`config.mk`:
```
export PLATFORM = asap7
export DESIGN_NAME = difftest_step_scheduler
export DESIGN_NICKNAME = d
export VERILOG_FILES = /design/src/rtl/difftest_sched_pkg.sv /design/src/rtl/step_accumulator.sv /design/src/rtl/difftest_step_scheduler.sv
export SDC_FILE = /design/constraint.sdc
export NUM_CORES = 1
export LEC_CHECK = 0
export ABC_AREA = 1
export BUFFER_PORTS_ARGS = -buffer_cell BUFx2_ASAP7_75t_R
export CAP_MARGIN = 20
export CORE_ASPECT_RATIO = 0.9
export CORE_MARGIN = 1
export CORE_UTILIZATION = 45
export CORNER = WC
export DETAILED_ROUTE_END_ITERATION = 16
export PLACE_DENSITY = 0.65
export SYNTH_ARGS = -nofsm -noshare
export SYNTH_HDL_FRONTEND = slang
export SYNTH_HIERARCHICAL = 1
export SYNTH_MINIMUM_KEEP_SIZE = 0
export SYNTH_SLANG_ARGS = --single-unit
```
`constraint.sdc`:
```
# times in ps, capacitances in fF
create_clock -name clock -period 1752 [get_ports clock]
set_input_delay 262.8 -clock clock [delete_from_list [all_inputs] [get_ports clock]]
set_output_delay 262.8 -clock clock [all_outputs]
set_load 10 [all_outputs]
```
`src/rtl/difftest_sched_pkg.sv`:
```
// difftest_sched_pkg: shared state type, batch width and batch-size helper for the step scheduler
//   sched_state_t : IDLE (accumulating), REQ (request presented), WAIT (response pending), FAIL (terminal)
//   NSTEP_W       : request size width for the default batch limit
//   min_batch     : steps to put in the next request
package difftest_sched_pkg;

    typedef enum logic [1:0] {IDLE, REQ, WAIT, FAIL} sched_state_t;

    localparam int MAX_BATCH_DEFAULT = 64;
    localparam int NSTEP_W = $clog2(MAX_BATCH_DEFAULT + 1);

    function automatic int unsigned min_batch(input int unsigned pending, input int unsigned max_batch);
        return (pending < max_batch) ? pending : max_batch;
    endfunction

endpackage

```
`src/rtl/step_accumulator.sv`:
```
// step_accumulator: saturating pending-step counter, sticky overflow flag and quiet-cycle counter
//   clock, reset  : clock and asynchronous active-low reset
//   step_in       : steps committed this cycle
//   fire, nstep   : request accepted this cycle and its size, removed from the backlog
//   pending       : registered un-issued step count
//   pending_next  : value pending takes at the next edge
//   ovf_event     : this cycle's update saturated
//   overflow      : sticky saturation flag
//   idle_expired  : IDLE_TIMEOUT quiet cycles seen with steps waiting
module step_accumulator #(
    parameter int STEP_WIDTH   = 8,
    parameter int ACC_WIDTH    = 16,
    parameter int NSTEP_WIDTH  = 7,
    parameter int IDLE_TIMEOUT = 32
) (
    input  logic                   clock,
    input  logic                   reset,
    input  logic [STEP_WIDTH-1:0]  step_in,
    input  logic                   fire,
    input  logic [NSTEP_WIDTH-1:0] nstep,
    output logic [ACC_WIDTH-1:0]   pending,
    output logic [ACC_WIDTH-1:0]   pending_next,
    output logic                   ovf_event,
    output logic                   overflow,
    output logic                   idle_expired
);

    localparam int SW = ACC_WIDTH + 1;
    localparam int IDLE_W = $clog2(IDLE_TIMEOUT + 1);
    localparam logic [IDLE_W-1:0] IDLE_MAX = IDLE_W'(IDLE_TIMEOUT);

    logic [SW-1:0] sum;
    logic [IDLE_W-1:0] idle_cnt;

    // One extra bit catches the carry; nstep never exceeds pending, so the subtraction cannot borrow.
    always_comb begin
        sum = {1'b0, pending} + SW'(step_in) - (fire ? SW'(nstep) : SW'(0));
        ovf_event = sum[ACC_WIDTH];
        pending_next = ovf_event ? '1 : sum[ACC_WIDTH-1:0];
    end

    assign idle_expired = idle_cnt == IDLE_MAX;

    always_ff @(posedge clock or negedge reset) begin
        if (!reset) begin
            pending  <= '0;
            overflow <= 1'b0;
            idle_cnt <= '0;
        end else begin
            pending  <= pending_next;
            overflow <= overflow | ovf_event;
            // Quiet time only matters while something is waiting to be issued.
            idle_cnt <= (fire || step_in != '0) ? '0 :
                        (pending != '0 && idle_cnt < IDLE_MAX) ? idle_cnt + 1'b1 : idle_cnt;
        end
    end

endmodule

```
`src/rtl/difftest_step_scheduler.sv`:
```
// difftest_step_scheduler: batches committed difftest steps into nstep requests with one request in flight
//   clock, reset         : clock and asynchronous active-low reset
//   step_in              : steps committed by the DUT this cycle
//   flush                : drain request, issue partial batches immediately
//   req_valid/req_ready  : nstep request handshake, req_nstep = 1..MAX_BATCH
//   rsp_valid/rsp_fail   : checker result, one per accepted request
//   dut_stall            : registered backpressure to the DUT commit path
//   flush_done           : flush requested and nothing pending or in flight
//   fail, overflow       : sticky error flags
//   pending              : un-issued step count
module difftest_step_scheduler
    import difftest_sched_pkg::*;
#(
    parameter int STEP_WIDTH   = 8,
    parameter int ACC_WIDTH    = 16,
    parameter int MAX_BATCH    = 64,
    parameter int STALL_THRESH = 192,
    parameter int IDLE_TIMEOUT = 32
) (
    input  logic                             clock,
    input  logic                             reset,
    input  logic [STEP_WIDTH-1:0]            step_in,
    input  logic                             flush,
    output logic                             req_valid,
    input  logic                             req_ready,
    output logic [$clog2(MAX_BATCH+1)-1:0]   req_nstep,
    input  logic                             rsp_valid,
    input  logic                             rsp_fail,
    output logic                             dut_stall,
    output logic                             flush_done,
    output logic                             fail,
    output logic                             overflow,
    output logic [ACC_WIDTH-1:0]             pending
);

    localparam int NW = $clog2(MAX_BATCH + 1);
    localparam logic [ACC_WIDTH-1:0] BATCH_LVL = ACC_WIDTH'(MAX_BATCH);
    localparam logic [ACC_WIDTH-1:0] STALL_LVL = ACC_WIDTH'(STALL_THRESH);

    sched_state_t state;
    logic fire;
    logic issue;
    logic to_fail;
    logic ovf_event;
    logic idle_expired;
    logic [ACC_WIDTH-1:0] pending_next;
    logic [NW-1:0] batch;

    step_accumulator #(
        .STEP_WIDTH  (STEP_WIDTH),
        .ACC_WIDTH   (ACC_WIDTH),
        .NSTEP_WIDTH (NW),
        .IDLE_TIMEOUT(IDLE_TIMEOUT)
    ) u_acc (
        .clock       (clock),
        .reset       (reset),
        .step_in     (step_in),
        .fire        (fire),
        .nstep       (req_nstep),
        .pending     (pending),
        .pending_next(pending_next),
        .ovf_event   (ovf_event),
        .overflow    (overflow),
        .idle_expired(idle_expired)
    );

    assign fire = state == REQ && req_ready;
    assign batch = NW'(min_batch(32'(pending), 32'(MAX_BATCH)));
    assign issue = pending >= BATCH_LVL || (pending != '0 && (idle_expired || flush));
    // Saturation, a response with nothing in flight, or a checker mismatch all end the run.
    assign to_fail = ovf_event || (rsp_valid && (state != WAIT || rsp_fail));
    assign flush_done = flush && state == IDLE && pending == '0;

    always_ff @(posedge clock or negedge reset) begin
        if (!reset) begin
            state     <= IDLE;
            req_valid <= 1'b0;
            req_nstep <= '0;
            dut_stall <= 1'b0;
            fail      <= 1'b0;
        end else begin
            if (to_fail || state == FAIL) begin
                state     <= FAIL;
                req_valid <= 1'b0;
                fail      <= 1'b1;
            end else begin
                case (state)
                    IDLE: if (issue) begin
                        state     <= REQ;
                        req_valid <= 1'b1;
                        req_nstep <= batch;
                    end
                    REQ: if (req_ready) begin
                        state     <= WAIT;
                        req_valid <= 1'b0;
                    end
                    WAIT: if (rsp_valid) state <= IDLE;
                    default: ;
                endcase
            end
            dut_stall <= pending_next >= STALL_LVL || to_fail || state == FAIL;
        end
    end

endmodule

```
Yosys cells after proc, flatten, opt, wreduce, memory -nomap -nowiden
Cells that the tools add are included.
{ "classes": {"bitwise_logic": 2, "n_eq_ne": 8, "magnitude_cmp": 4, "n_reduce_logical": 24, "add_sub_neg": 3, "mux": 14} }
{ "ops": {"columns": ["op", "count"], "rows": [
  ["adder 16 x 8 -> 17 bit", 1],
  ["subtractor 17 bit", 1],
  [">= comparator 16 x 7 -> 1 bit, second input constant", 1],
  [">= comparator 16 x 8 -> 1 bit, second input constant", 1],
  ["logical NOT 16 bit", 1],
  ["less-than comparator 16 x 7 -> 1 bit, second input constant", 1],
  ["2-to-1 mux 16 bit", 1],
  ["nonzero test 16 bit", 1],
  ["2-to-1 mux 7 bit", 2],
  ["2-to-1 mux 6 bit", 2],
  ["logical OR 1 bit", 8],
  ["2-to-1 mux 2 bit", 4],
  ["nonzero test 8 bit", 1],
  ["adder 6 x 1 -> 6 bit, second input constant", 1],
  ["== test 6 bit, second input constant", 1],
  ["logical AND 1 bit", 6],
  ["less-than comparator 6 bit, second input constant", 1],
  ["!= test 3 x 2 -> 1 bit, second input constant", 2],
  ["one-hot mux 2 bit (3 select lines)", 1],
  ["AND reduction 3 bit", 2],
  ["== test 2 bit, second input constant", 2],
  ["AND reduction 4 bit", 1],
  ["nonzero test 4 bit", 1],
  ["2-to-1 mux 1 bit", 3],
  ["9 further kinds", 9]
]} }
{ "word_totals": {"register_bits": 35, "output_inout_bits": 28, "in_bits": 14} }

Logic depth before layout (Yosys ltp)
Gate-level depths: netlist of run 1.
{ "depth": {"ltp_word": 8, "depth_mapped": 21} }

Cells and area by module
The synthesis of run 1 kept the hierarchy.
{ "by_module_without_submodules": {"columns": ["mod", "cells_per_inst", "instances", "area_per_inst_um2"], "rows": [
  ["step_accumulator", 292, 1, 35.342],
  ["difftest_step_scheduler", 94, 1, 12.962]
]} }

Least setup slack after synthesis of run 1
No wires, ideal clock.
{ "synth_path": {"kind": "input to register", "from": "in req_ready", "to": "reg req_valid", "setup_time_ps": 36.9, "n_path_buf": 2, "stages": 20, "arrival_time_ps": 1055.2, "setup_slack_ps": 659.9, "cell_sequence": "AND3x1 -> BUFx2 -> NAND2x1 -> FAx1 -> INVx1 -> FAx1 -> INVx1 -> NAND3x1 -> AOI21x1 -> OAI21x1 -> OAI21x1 -> XOR2x2 -> BUFx12f -> INVx2 -> INVx1 -> AND4x2 -> INVx1 -> OAI21x1 -> OAI21x1 -> NAND2x2"} }
{ "synth_between": {"elab_chain_len": 7} }
{ "synth_lines": {"columns": ["element", "line", "text"], "rows": [
  ["start: declaration", "difftest_step_scheduler.sv:25", "input logic req_ready,"],
  ["logical AND 1 bit (*)", "difftest_step_scheduler.sv:67", "assign fire = state == REQ && req_ready;"],
  ["2-to-1 mux 7 bit (*)", "step_accumulator.sv:37", "sum = {1'b0, pending} + SW'(step_in) - (fire ? SW'(nstep) : SW'(0));"],
  ["subtractor 17 bit (*)", "step_accumulator.sv:37", null],
  ["via ovf_event", "difftest_step_scheduler.sv:44", "logic ovf_event;"],
  ["logical OR 1 bit (*)", "difftest_step_scheduler.sv:71", "assign to_fail = ovf_event || (rsp_valid && (state != WAIT || rsp_fail));"],
  ["logical OR 1 bit (*)", "difftest_step_scheduler.sv:82", "if (to_fail || state == FAIL) begin"],
  ["!= test 3 x 2 -> 1 bit (no line) or nonzero test 3 bit (tied branches)", null, null],
  ["AND reduction 3 bit (no line)", null, null],
  ["end signal: assignment", "difftest_step_scheduler.sv:77", "req_valid <= 1'b0;"],
  ["end signal: assignment", "difftest_step_scheduler.sv:84", "req_valid <= 1'b0;"],
  ["end signal: assignment", "difftest_step_scheduler.sv:90", "req_valid <= 1'b1;"],
  ["end: declaration", "difftest_step_scheduler.sv:24", "output logic req_valid,"]
]} }
The timed path passes the listed nets; every way through them passes the cells marked *.
A chain may end at the register's enable or synchronous reset.

Worst setup path in the final report of run 1
{ "layout_path": {"from": "in req_ready", "to": "reg req_valid"} }
{ "layout_between": {"elab_chain_len": 7} }
{ "layout_lines": {"columns": ["element", "line", "text"], "rows": [
  ["logical AND 1 bit (*)", "difftest_step_scheduler.sv:67", null],
  ["via fire", "difftest_step_scheduler.sv:41", "logic fire;"],
  ["2-to-1 mux 7 bit (*)", "step_accumulator.sv:37", null],
  ["subtractor 17 bit (*)", "step_accumulator.sv:37", null],
  ["via ovf_event", "difftest_step_scheduler.sv:44", null],
  ["logical OR 1 bit (*)", "difftest_step_scheduler.sv:71", null],
  ["logical OR 1 bit (*)", "difftest_step_scheduler.sv:82", null],
  ["!= test 3 x 2 -> 1 bit (no line) or nonzero test 3 bit (tied branches)", null, null],
  ["AND reduction 3 bit (no line)", null, null]
]} }
Marked as above.

==> metrics.csv, run 1 <==
metric,value,unit
run status,finished clean,
Die H,11.8,um
CP max FO,18,
post-CTS setup buffer count,0,
top-area cell type share of the netlist area,27.5,%
Worst-Margin Slew,188,ps
critical path endpoint,req_valid,
# IOs,42,
setup TNS,0,ps
DRT iter0 DRCs,35,
Setup crit end kind,flop,
"Req. time, crit path",1801,ps
Final Skew,5.90,ps
first-pass GRT wire length,1550,um
worst ir drop on vdd,1.21,mV
"CTS clk-pin slew, worst paths",36,ps
Setup CP Type,input port to flop,
HPWL after DPL,791,um
Slew headroom,41.2,%
sequential power share,16.3,%
Logic pwr share,76.3,%
fin crit share,63.1,%
vias per inst,6.31,
"area leader, netlist",DFFASRHQNx1,
Post-Syn Area,48.3,um^2
Yosys reg bits,35,
"Power, Total",167,uW
CTS H-Tree Depth,2,
Worst Path Buf+Inv,6,
"top cells by area, synth","DFFASRHQNx1, NAND2x1, OAI21x1",
P_leak,533,nW
pre-CTS WS,552,ps
"CP delay by family, top",simple AND/OR/NAND/NOR gates,
crit start category,input port,
Clk network pwr share,7.5,%
Placed Area,53.8,um^2
Reg2Reg Setup Slack,667,ps
Crit path depth,19,
fmax,904,MHz
Net Switching,94.3,uW
die area,153,um^2
DR pass1 iterations,4,
sequential share of the synthesized area,27.5,%
number of distinct library cells after synthesis,35,
Final Hold Viols,0,
final WL,944,um
Initial Util,45.8,%
clk buf depth,2,
vias in the first global route,3208,
share of cells above drive strength 1,27.5,%
Hold Crit Class,flop to flop,
max incr delay on CP,127,ps
slack of the critical path,646,ps
fin. max-slew vios,0,
RSZ-0062 raised after global routing,no,
synthesized instance count,386,
drc violations,0,
Cell Int Power,72.4,uW
Hold Path Stages,1,
gr ovfl total,0,
Max-cap violations,0,
Power Dens Cells,3060,nW/um^2
"Net count, final",481,
CTS root buf,BUFx4,
Routability Congestion,0.574,
number of CTS-inserted buffers,5,
clock latency on the worst-skew pair,82,ps
final instance area,54.6,um^2
Layout fillers,638,
Area Overhead vs Synth,13.0,%
Net Sw Frac,56.4,%
Core Rows,36,
CTS sink count,35,
worst endpoint data arrival time,1155,ps
Tmin final,1106,ps
CP cell instances,"BUFx2, AND3x1, NAND2x1, FAx1, INVx1, FAx1, INVx1, NAND3x1, AOI21x1, OAI21x1, OAI21x1, XOR2x2, INVx2, INVx1, AND4x2, INVx1, OAI21x1, OAI21x1, NAND2x2",
CP Launch Point,req_ready,
Core Box Area,106,um^2
Final ANT Viol Nets,0,
synth warn,33,
RR Startpoint,state[0],
port bufs,41,
r2r endpoint,req_valid,
detailed-route via count,3364,
CTS resizes,0,
syn avg cell area,0.125,um^2
GRT Overall Usage,8.01,%
"Hold-fix buffers, CTS",0,
R2R depth,19,
CP max stage cell,XOR2x2,
pin count of the biggest net entering global routing,27,
Wirelength per Cell,1.77,um
die extent in x,12.9,um
number of inserted diodes,0,
endpoints failing setup,0,
CTS tree,built,
-- kinds of logic after synthesis --
logic type | Yosys count | share of synthesized area, %
adder cells (fa/ha/maj) | 7 | 2.96
XOR/XNOR | 27 | 8.96
flip-flops | 35 | 27.5
AO/OA/AOI/OAI | 80 | 19.2
AND/OR/NAND/NOR | 155 | 31.6
buffers and inverters | 80 | 9.63
other | 2 | 0.181
-- synth_stat cells, drive strengths merged --
cell        n
AND2       14
AND3       13
AND4        3
AND5        1
AO21        6
AO31        1
AOI21      24
AOI211      1
BUF         8
DFFASRHQN  35
FA          7
INV        72
NAND2      69
NAND3       5
NOR2       34
NOR3        2
OA21        5
OAI21      43
OR2         6
OR3         3
OR4         3
OR5         2
TIEHI       2
XNOR2       5
XOR2       22
-- layer usage --
| metal | vias to the layer above | track usage (%) | wire [um] |
|---|---|---|---|
| M1 | 1299 | - | - |
| M2 | 1866 | 19.7 | 398 |
| M3 | 172 | 15.6 | 445 |
| M4 | 27 | 1.94 | 75 |
| M5 | 0 | 1.84 | 24 |
| M6 | 0 | 0 | 0 |
| M7 | - | 0 | 0 |
-- stage by stage --
step           hold slack (ps)  util [%]  instances
6_report                  80.0      51.8        533
5_1_grt                   82.3      51.8        533
4_1_cts                   80.4      51.8        533
3_5_place_dp              80.8      51.0        525
3_3_place_gp              81.3      51.0        525
2_1_floorplan             78.2         -        419
-- power groups by stage --
stage	combinational, mW	sequential (mW)	clock [mW]
after floorplan	0.118	0.0253	0
after global placement	0.127	0.0276	0
after detailed placement	0.127	0.0278	0
after CTS	0.128	0.0273	0.0127
after global routing	0.134	0.0277	0.0132
final	0.128	0.0272	0.0125
-- worst min-delay path by stage --
stage	slack, ps	startpoint	endpoint
floorplan	78	fail	fail
global placement	81	u_acc/overflow	u_acc/overflow
detailed placement	81	u_acc/overflow	u_acc/overflow
CTS	80	u_acc/overflow	u_acc/overflow
global route	82	u_acc/overflow	u_acc/overflow
finish	80	u_acc/overflow	u_acc/overflow
-- placed cells by master, fill, tap and decap left out, drive strengths merged, types with 13 or more instances in the layout --
cell	count
XOR2	22
OAI21	43
AOI21	24
BUF	47
AND2	14
NAND2	69
DFFASRHQN	35
INV	75
AND3	13
TIEHI	35
NOR2	34
-- layout make-up --
type	instances	area (um^2)	area share, %
clock buffer	5	0.510	0.935
clock inverter	3	0.292	0.534
inverter	72	3.54	6.49
multi-input combinational	269	30.3	55.5
sequential	35	13.3	24.3
tap	72	2.10	3.85
tie	35	1.53	2.80
timing repair buffer	42	3.06	5.61
-- registers in the layout, indices dropped and copies added, names as in the netlist --
signal          count
u_acc/pending      16
req_nstep           7
u_acc/idle_cnt      6
state               2
dut_stall           1
fail                1
req_valid           1
u_acc/overflow      1
No activity file was read; power rests on OpenSTA's default activity.
==> inputs of run 2 (changes only) <==
==> constraint.sdc (replaced) <==
# times in ps, capacitances in fF
create_clock -name clock -period 1130 [get_ports clock]
set_input_delay 169.5 -clock clock [delete_from_list [all_inputs] [get_ports clock]]
set_output_delay 169.5 -clock clock [all_outputs]
set_load 10 [all_outputs]
==> metrics.csv, run 2 (synthesis gave the netlist of run 1 again) <==
metric,value,unit,change
die area,153,um^2,unchanged
vias in the first global route,3197,,-0.34%
Power Dens Cells,4730,nW/um^2,+55%
first-pass GRT wire length,1570,um,+1.3%
"CP delay by family, top",simple AND/OR/NAND/NOR gates,,
CP max stage cell,FAx1,,
run status,finished clean,,
CP cell instances,"INVx1, AND3x1, BUFx2, NAND2x1, FAx1, XOR2x2, NAND2x1, AOI21x1, OAI21x1, OAI21x1, XOR2x2, INVx2, INVx1, AND4x2, INVx1, OAI21x1, OAI21x1, NAND2x2",,
share of cells above drive strength 1,27.7,%,+0.16 points
Wirelength per Cell,1.78,um,+0.45%
final core occ,51.8,%,unchanged
port bufs,41,,unchanged
endpoints failing setup,0,,unchanged
"Req. time, crit path",1181,ps,-621 ps
drc violations,0,,unchanged
"Hold-fix buffers, CTS",0,,unchanged
"CTS clk-pin slew, worst paths",34,ps,-3 ps
Slew headroom,22.6,%,-19 points
Worst Path Buf+Inv,5,,-1
"Net count, final",482,,+0.21%
final WL,950,um,+0.64%
clk buf depth,2,,unchanged
worst endpoint data arrival time,1059,ps,-97 ps
CTS resizes,0,,unchanged
Crit path depth,18,,-1
fin. max-slew vios,0,,unchanged
R2R depth,18,,-1
vias per inst,6.29,,-0.34%
fin crit share,89.2,%,
HPWL after DPL,788,um,-0.44%
post-CTS setup buffer count,0,,unchanged
# IOs,42,,unchanged
Final Skew,6.65,ps,+0.747 ps
RSZ-0062 raised after global routing,no,,
Hold Path Stages,1,,unchanged
Final Hold Viols,0,,unchanged
detailed-route via count,3359,,-0.15%
Die H,11.8,um,unchanged
number of inserted diodes,0,,unchanged
Setup CP Type,flop to flop,,
"commonest non-fill, non-tap cells in the layout","INVx1, NAND2x1, BUFx2, OAI21x1",,
pin count of the biggest net entering global routing,36,,+33%
Area Overhead vs Synth,13.0,%,unchanged
Initial Util,45.8,%,unchanged
GRT Overall Usage,8.09,%,+0.088 points
Final ANT Viol Nets,0,,unchanged
die extent in x,12.9,um,unchanged
Tmin final,1008,ps,
max incr delay on CP,134,ps,+7 ps
worst ir drop on vdd,2.02,mV,+68%
number of CTS-inserted buffers,5,,unchanged
Worst-Margin Slew,248,ps,+59.6 ps
Core Rows,36,,unchanged
CTS sink count,35,,unchanged
crit start category,flop,,
CP max FO,10,,-8
critical path's most frequent cell,OAI21x1,,
CTS root buf,BUFx4,,
CTS tree,built,,
Routability Congestion,0.585,,+1.9%
setup TNS,0,ps,unchanged
Core Box Area,106,um^2,unchanged
fmax,992,MHz,
Max-cap violations,0,,unchanged
Setup crit end kind,flop,,
CTS H-Tree Depth,2,,unchanged
max reg flops,16,,unchanged
"most common cell after layout, fill and taps aside",INVx1,,
Hold Crit Class,flop to flop,,
Largest regs,"u_acc/pending (16), req_nstep (7), u_acc/idle_cnt (6)",,
DRT iter0 DRCs,46,,+31%
Biggest register,u_acc/pending,,
P_leak,533,nW,about the same
gr ovfl total,0,,unchanged
DR pass1 iterations,3,,-1
clock latency on the worst-skew pair,82,ps,about the same
run 2: metrics by stage:
step	total power, mW	area (um^2)	hold WS, ps	worst slack, ps	instances
after floorplan	0.221	49.7	78.2	131	419
after global placement	0.240	53.9	81.6	115	526
after detailed placement	0.240	53.9	82.2	101	526
after CTS	0.259	54.6	82.6	126	534
after global routing	0.270	54.6	84.5	85.2	534
final	0.258	54.6	81.8	122	534
run 2: path summary, 6_finish.rpt:
| check | from | to | slack (ps) |
|---|---|---|---|
| max in group asynchronous | reset | fail | 943 |
| hold reg to reg | u_acc/overflow | u_acc/overflow | 82 |
| setup reg to reg | state[0] | req_valid | 122 |
| hold / removal | u_acc/overflow | u_acc/overflow | 82 |
| min in group asynchronous | reset | u_acc/pending[12] | 137 |
| setup / recovery | state[0] | req_valid | 122 |
run 2: area by class of cell:
type / count / area (um^2)
clock buffers: 6 / 0.583
clock inverters: 2 / 0.146
fillers: 594 / 50.9
inverters: 72 / 3.54
multi-input cells: 269 / 30.3
flip-flops and latches: 35 / 13.3
well taps: 72 / 2.10
tie cells: 35 / 1.53
repair buffers: 43 / 3.13
run 2: worst register-to-register path, stage delays in order (launching register included):
cell,delay [ps]
DFFASRHQNx1,118
INVx1,47
AND3x1,78
BUFx2,65
NAND2x1,25
FAx1,134
XOR2x2,74
NAND2x1,31
AOI21x1,24
OAI21x1,34
OAI21x1,23
XOR2x2,93
INVx2,25
INVx1,33
AND4x2,72
INVx1,29
OAI21x1,31
OAI21x1,26
NAND2x2,18
run 2: routing by layer:
metal  GRT usage (%)  wire [um]  part of all wire [%]
M7                 0          0                     0
M6                 0          0                     0
M5              1.87         23                   2.4
M4              2.05         67                   7.1
M3              15.5        458                    48
M2              20.2        400                    42
run 2: where the power goes:
group / internal, mW / switching [mW]
clock: 0.00751 / 0.0104
sequential: 0.0340 / 0.00824
combinational: 0.0707 / 0.127
==> inputs of run 3 (changes only) <==
--- a/config.mk
+++ b/config.mk
@@ -5,7 +5,6 @@
 export SDC_FILE = /design/constraint.sdc
 export NUM_CORES = 1
 export LEC_CHECK = 0
-export ABC_AREA = 1
 export BUFFER_PORTS_ARGS = -buffer_cell BUFx2_ASAP7_75t_R
 export CAP_MARGIN = 20
 export CORE_ASPECT_RATIO = 0.9
==> metrics.csv, run 3 <==
metric,value,unit,change
clock latency on the worst-skew pair,77,ps,-4 ps
placed insts,468,,-11%
synthesized instance count,339,,-12%
# IOs,42,,unchanged
HPWL after DPL,745,um,-5.4%
Placed Area,49.5,um^2,-8.1%
final WL,943,um,-0.74%
Setup CP Type,flop to flop,,
die area,142,um^2,-6.8%
Tmin final,1059,ps,+51.3 ps
"CTS clk-pin slew, worst paths",49,ps,+15 ps
die extent in x,12.5,um,-3.5%
CP max FO,14,,+4
synth cell count leaders,"INVx1, DFFASRHQNx1, NAND2x1",,
CP cell instances,"INVx1, AND3x1, BUFx2, NAND2x1, FAx1, MAJx2, MAJx2, OA21x2, OAI21x1, AND4x1, OR3x1, BUFx3, NAND2x2, OR4x1, AO21x1, OR3x1",,
Max-cap violations,0,,unchanged
setup TNS,0,ps,unchanged
CTS H-Tree Depth,2,,unchanged
P_leak,483,nW,-9.5%
syn avg cell area,0.131,um^2,+4.7%
post-synthesis xor/xnor area fraction,9.46,%,+0.49 points
Biggest register,u_acc/pending,,
"Req. time, crit path",1204,ps,+24 ps
max incr delay on CP,174,ps,+40 ps
GRT Overall Usage,8.15,%,+0.056 points
"Hold-fix buffers, CTS",0,,unchanged
crit start category,flop,,
detailed-route via count,3336,,-0.68%
Wirelength per Cell,1.99,um,+12%
"most common cell after layout, fill and taps aside",BUFx2,,
clk buf depth,2,,unchanged
top-area cell type share of the netlist area,29.9,%,+2.4 points
vias per inst,7.02,,+12%
number of inserted diodes,0,,unchanged
Final ANT Viol Nets,0,,unchanged
Routability Congestion,0.569,,-2.7%
Setup crit end kind,flop,,
RSZ-0062 raised after global routing,no,,
Yosys reg bits,35,,unchanged
"Net count, final",428,,-11%
Core Box Area,95.7,um^2,-9.3%
largest family of logic cells by synthesized area,simple AND/OR/NAND/NOR gates,,
Power Dens Cells,4900,nW/um^2,+3.4%
fmax,944,MHz,-4.8%
Area Overhead vs Synth,13.2,%,
"Power, Total",246,uW,-4.8%
Slew headroom,24.4,%,+1.8 points
fin crit share,93.7,%,+4.5 points
slack of the critical path,70.7,ps,-51.3 ps
CTS tree,built,,
Worst-Margin Slew,242,ps,-5.67 ps
fin. max-slew vios,0,,unchanged
Die H,11.4,um,-3.4%
Initial Util,46.4,%,+0.63 points
Adder-Cell Fraction of Synth Area,5.29,%,+2.3 points
port bufs,41,,unchanged
worst hold slack,82.9,ps,+1.06 ps
number of distinct library cells after synthesis,44,,+26%
sequential share of the synthesized area,29.9,%,+2.4 points
final instance area,50.3,um^2,-7.9%
"top cells by area, synth","DFFASRHQNx1, XNOR2x2, NAND2x1",,
"area leader, netlist",DFFASRHQNx1,,
pin count of the biggest net entering global routing,36,,unchanged
first-pass GRT wire length,1490,um,-4.8%
max reg flops,16,,unchanged
synth warn,33,,unchanged
CTS resizes,0,,unchanged
most common cell in the netlist,INVx1,,
worst endpoint data arrival time,1134,ps,+75 ps
Layout fillers,540,,-9.1%
asr flop ratio synth,100,%,unchanged
simple-gate share of the synthesized area,29.2,%,-2.4 points
Post-Syn Area,44.4,um^2,-8.1%
DRT iter0 DRCs,130,,+180%
Largest regs,"u_acc/pending (16), req_nstep (7), u_acc/idle_cnt (6)",,
final core occ,52.5,%,+0.79 points
CP max stage cell,FAx1,,
CTS root buf,BUFx2,,
CTS sink count,35,,unchanged
"Top FF cell, synth",DFFASRHQNx1,,
Final Skew,7.45,ps,+0.805 ps
DR pass1 iterations,4,,+1
pre-CTS WS,65.2,ps,-35.5 ps
worst ir drop on vdd,2.05,mV,+1.3%
run status,finished clean,,
share of cells above drive strength 1,34.9,%,+7.2 points
post-CTS setup buffer count,0,,unchanged
filler-free cell count of the finished design,475,,-11%
vias in the first global route,2984,,-6.7%
gr ovfl total,0,,unchanged
compound-gate portion of the synthesized area,18.1,%,-1.0 points
Core Rows,34,,-5.6%
endpoints failing setup,0,,unchanged
drc violations,0,,unchanged
"commonest non-fill, non-tap cells in the layout","BUFx2, INVx1, DFFASRHQNx1, TIEHIx1, NAND2x1",,
number of CTS-inserted buffers,5,,unchanged
Hold Crit Class,flop to flop,,
Final Hold Viols,0,,unchanged
-- run 3: layout make-up --
| cell class | instances | area [um^2] | share of cell area (%) |
|---|---|---|---|
| tie cells | 35 | 1.53 | 3.05 |
| clock buffers | 7 | 0.744 | 1.48 |
| flip-flops and latches | 35 | 13.3 | 26.4 |
| repair buffers | 45 | 3.30 | 6.55 |
| inverters | 42 | 1.88 | 3.74 |
| multi-input cells | 243 | 27.6 | 54.8 |
| well taps | 68 | 1.98 | 3.94 |
-- run 3: logic make-up after synthesis --
group                    count (synthesis)
other                                    2
XOR/XNOR                                26
AO/OA/AOI/OAI                           70
AND/OR/NAND/NOR                        133
adder cells (fa/ha/maj)                 14
flip-flops                              35
buffers and inverters                   59
-- run 3: worst paths after layout --
| kind | start | endpoint | slack (ps) | cells past startpoint |
|---|---|---|---|---|
| worst max-delay path | state[0] | dut_stall | 71 | 16 |
| worst min-delay path | req_valid | req_valid | 83 | 1 |
| worst max register to register | state[0] | dut_stall | 71 | 16 |
| worst min register to register | req_valid | req_valid | 83 | 1 |
| max in group asynchronous | reset | u_acc/overflow | 940 | 1 |
| min in group asynchronous | reset | req_nstep[0] | 125 | 1 |
-- run 3: where the power goes --
group / internal [mW] / switching [mW] / total, mW
clock network: 0.00876 / 0.00919 / 0.0180
registers: 0.0360 / 0.0150 / 0.0510
logic: 0.0776 / 0.0992 / 0.177
total: 0.122 / 0.123 / 0.246
-- run 3: worst max-delay path, delay by kind of cell, from the launching register on --
family	cells	cell delay [ps]
buf+inv	3	182
flops	1	138
compound gates	3	124
simple gates	7	309
fa+ha+maj	3	299
-- run 3: routing by layer --
layer | share of wire (%) | routed length, um | global-route usage [%]
M2 | 41 | 390 | 20.9
M3 | 48 | 450 | 15.4
M4 | 9.0 | 85 | 2.20
M5 | 1.7 | 16 | 1.56
M6 | 0 | 0 | 0
M7 | 0 | 0 | 0
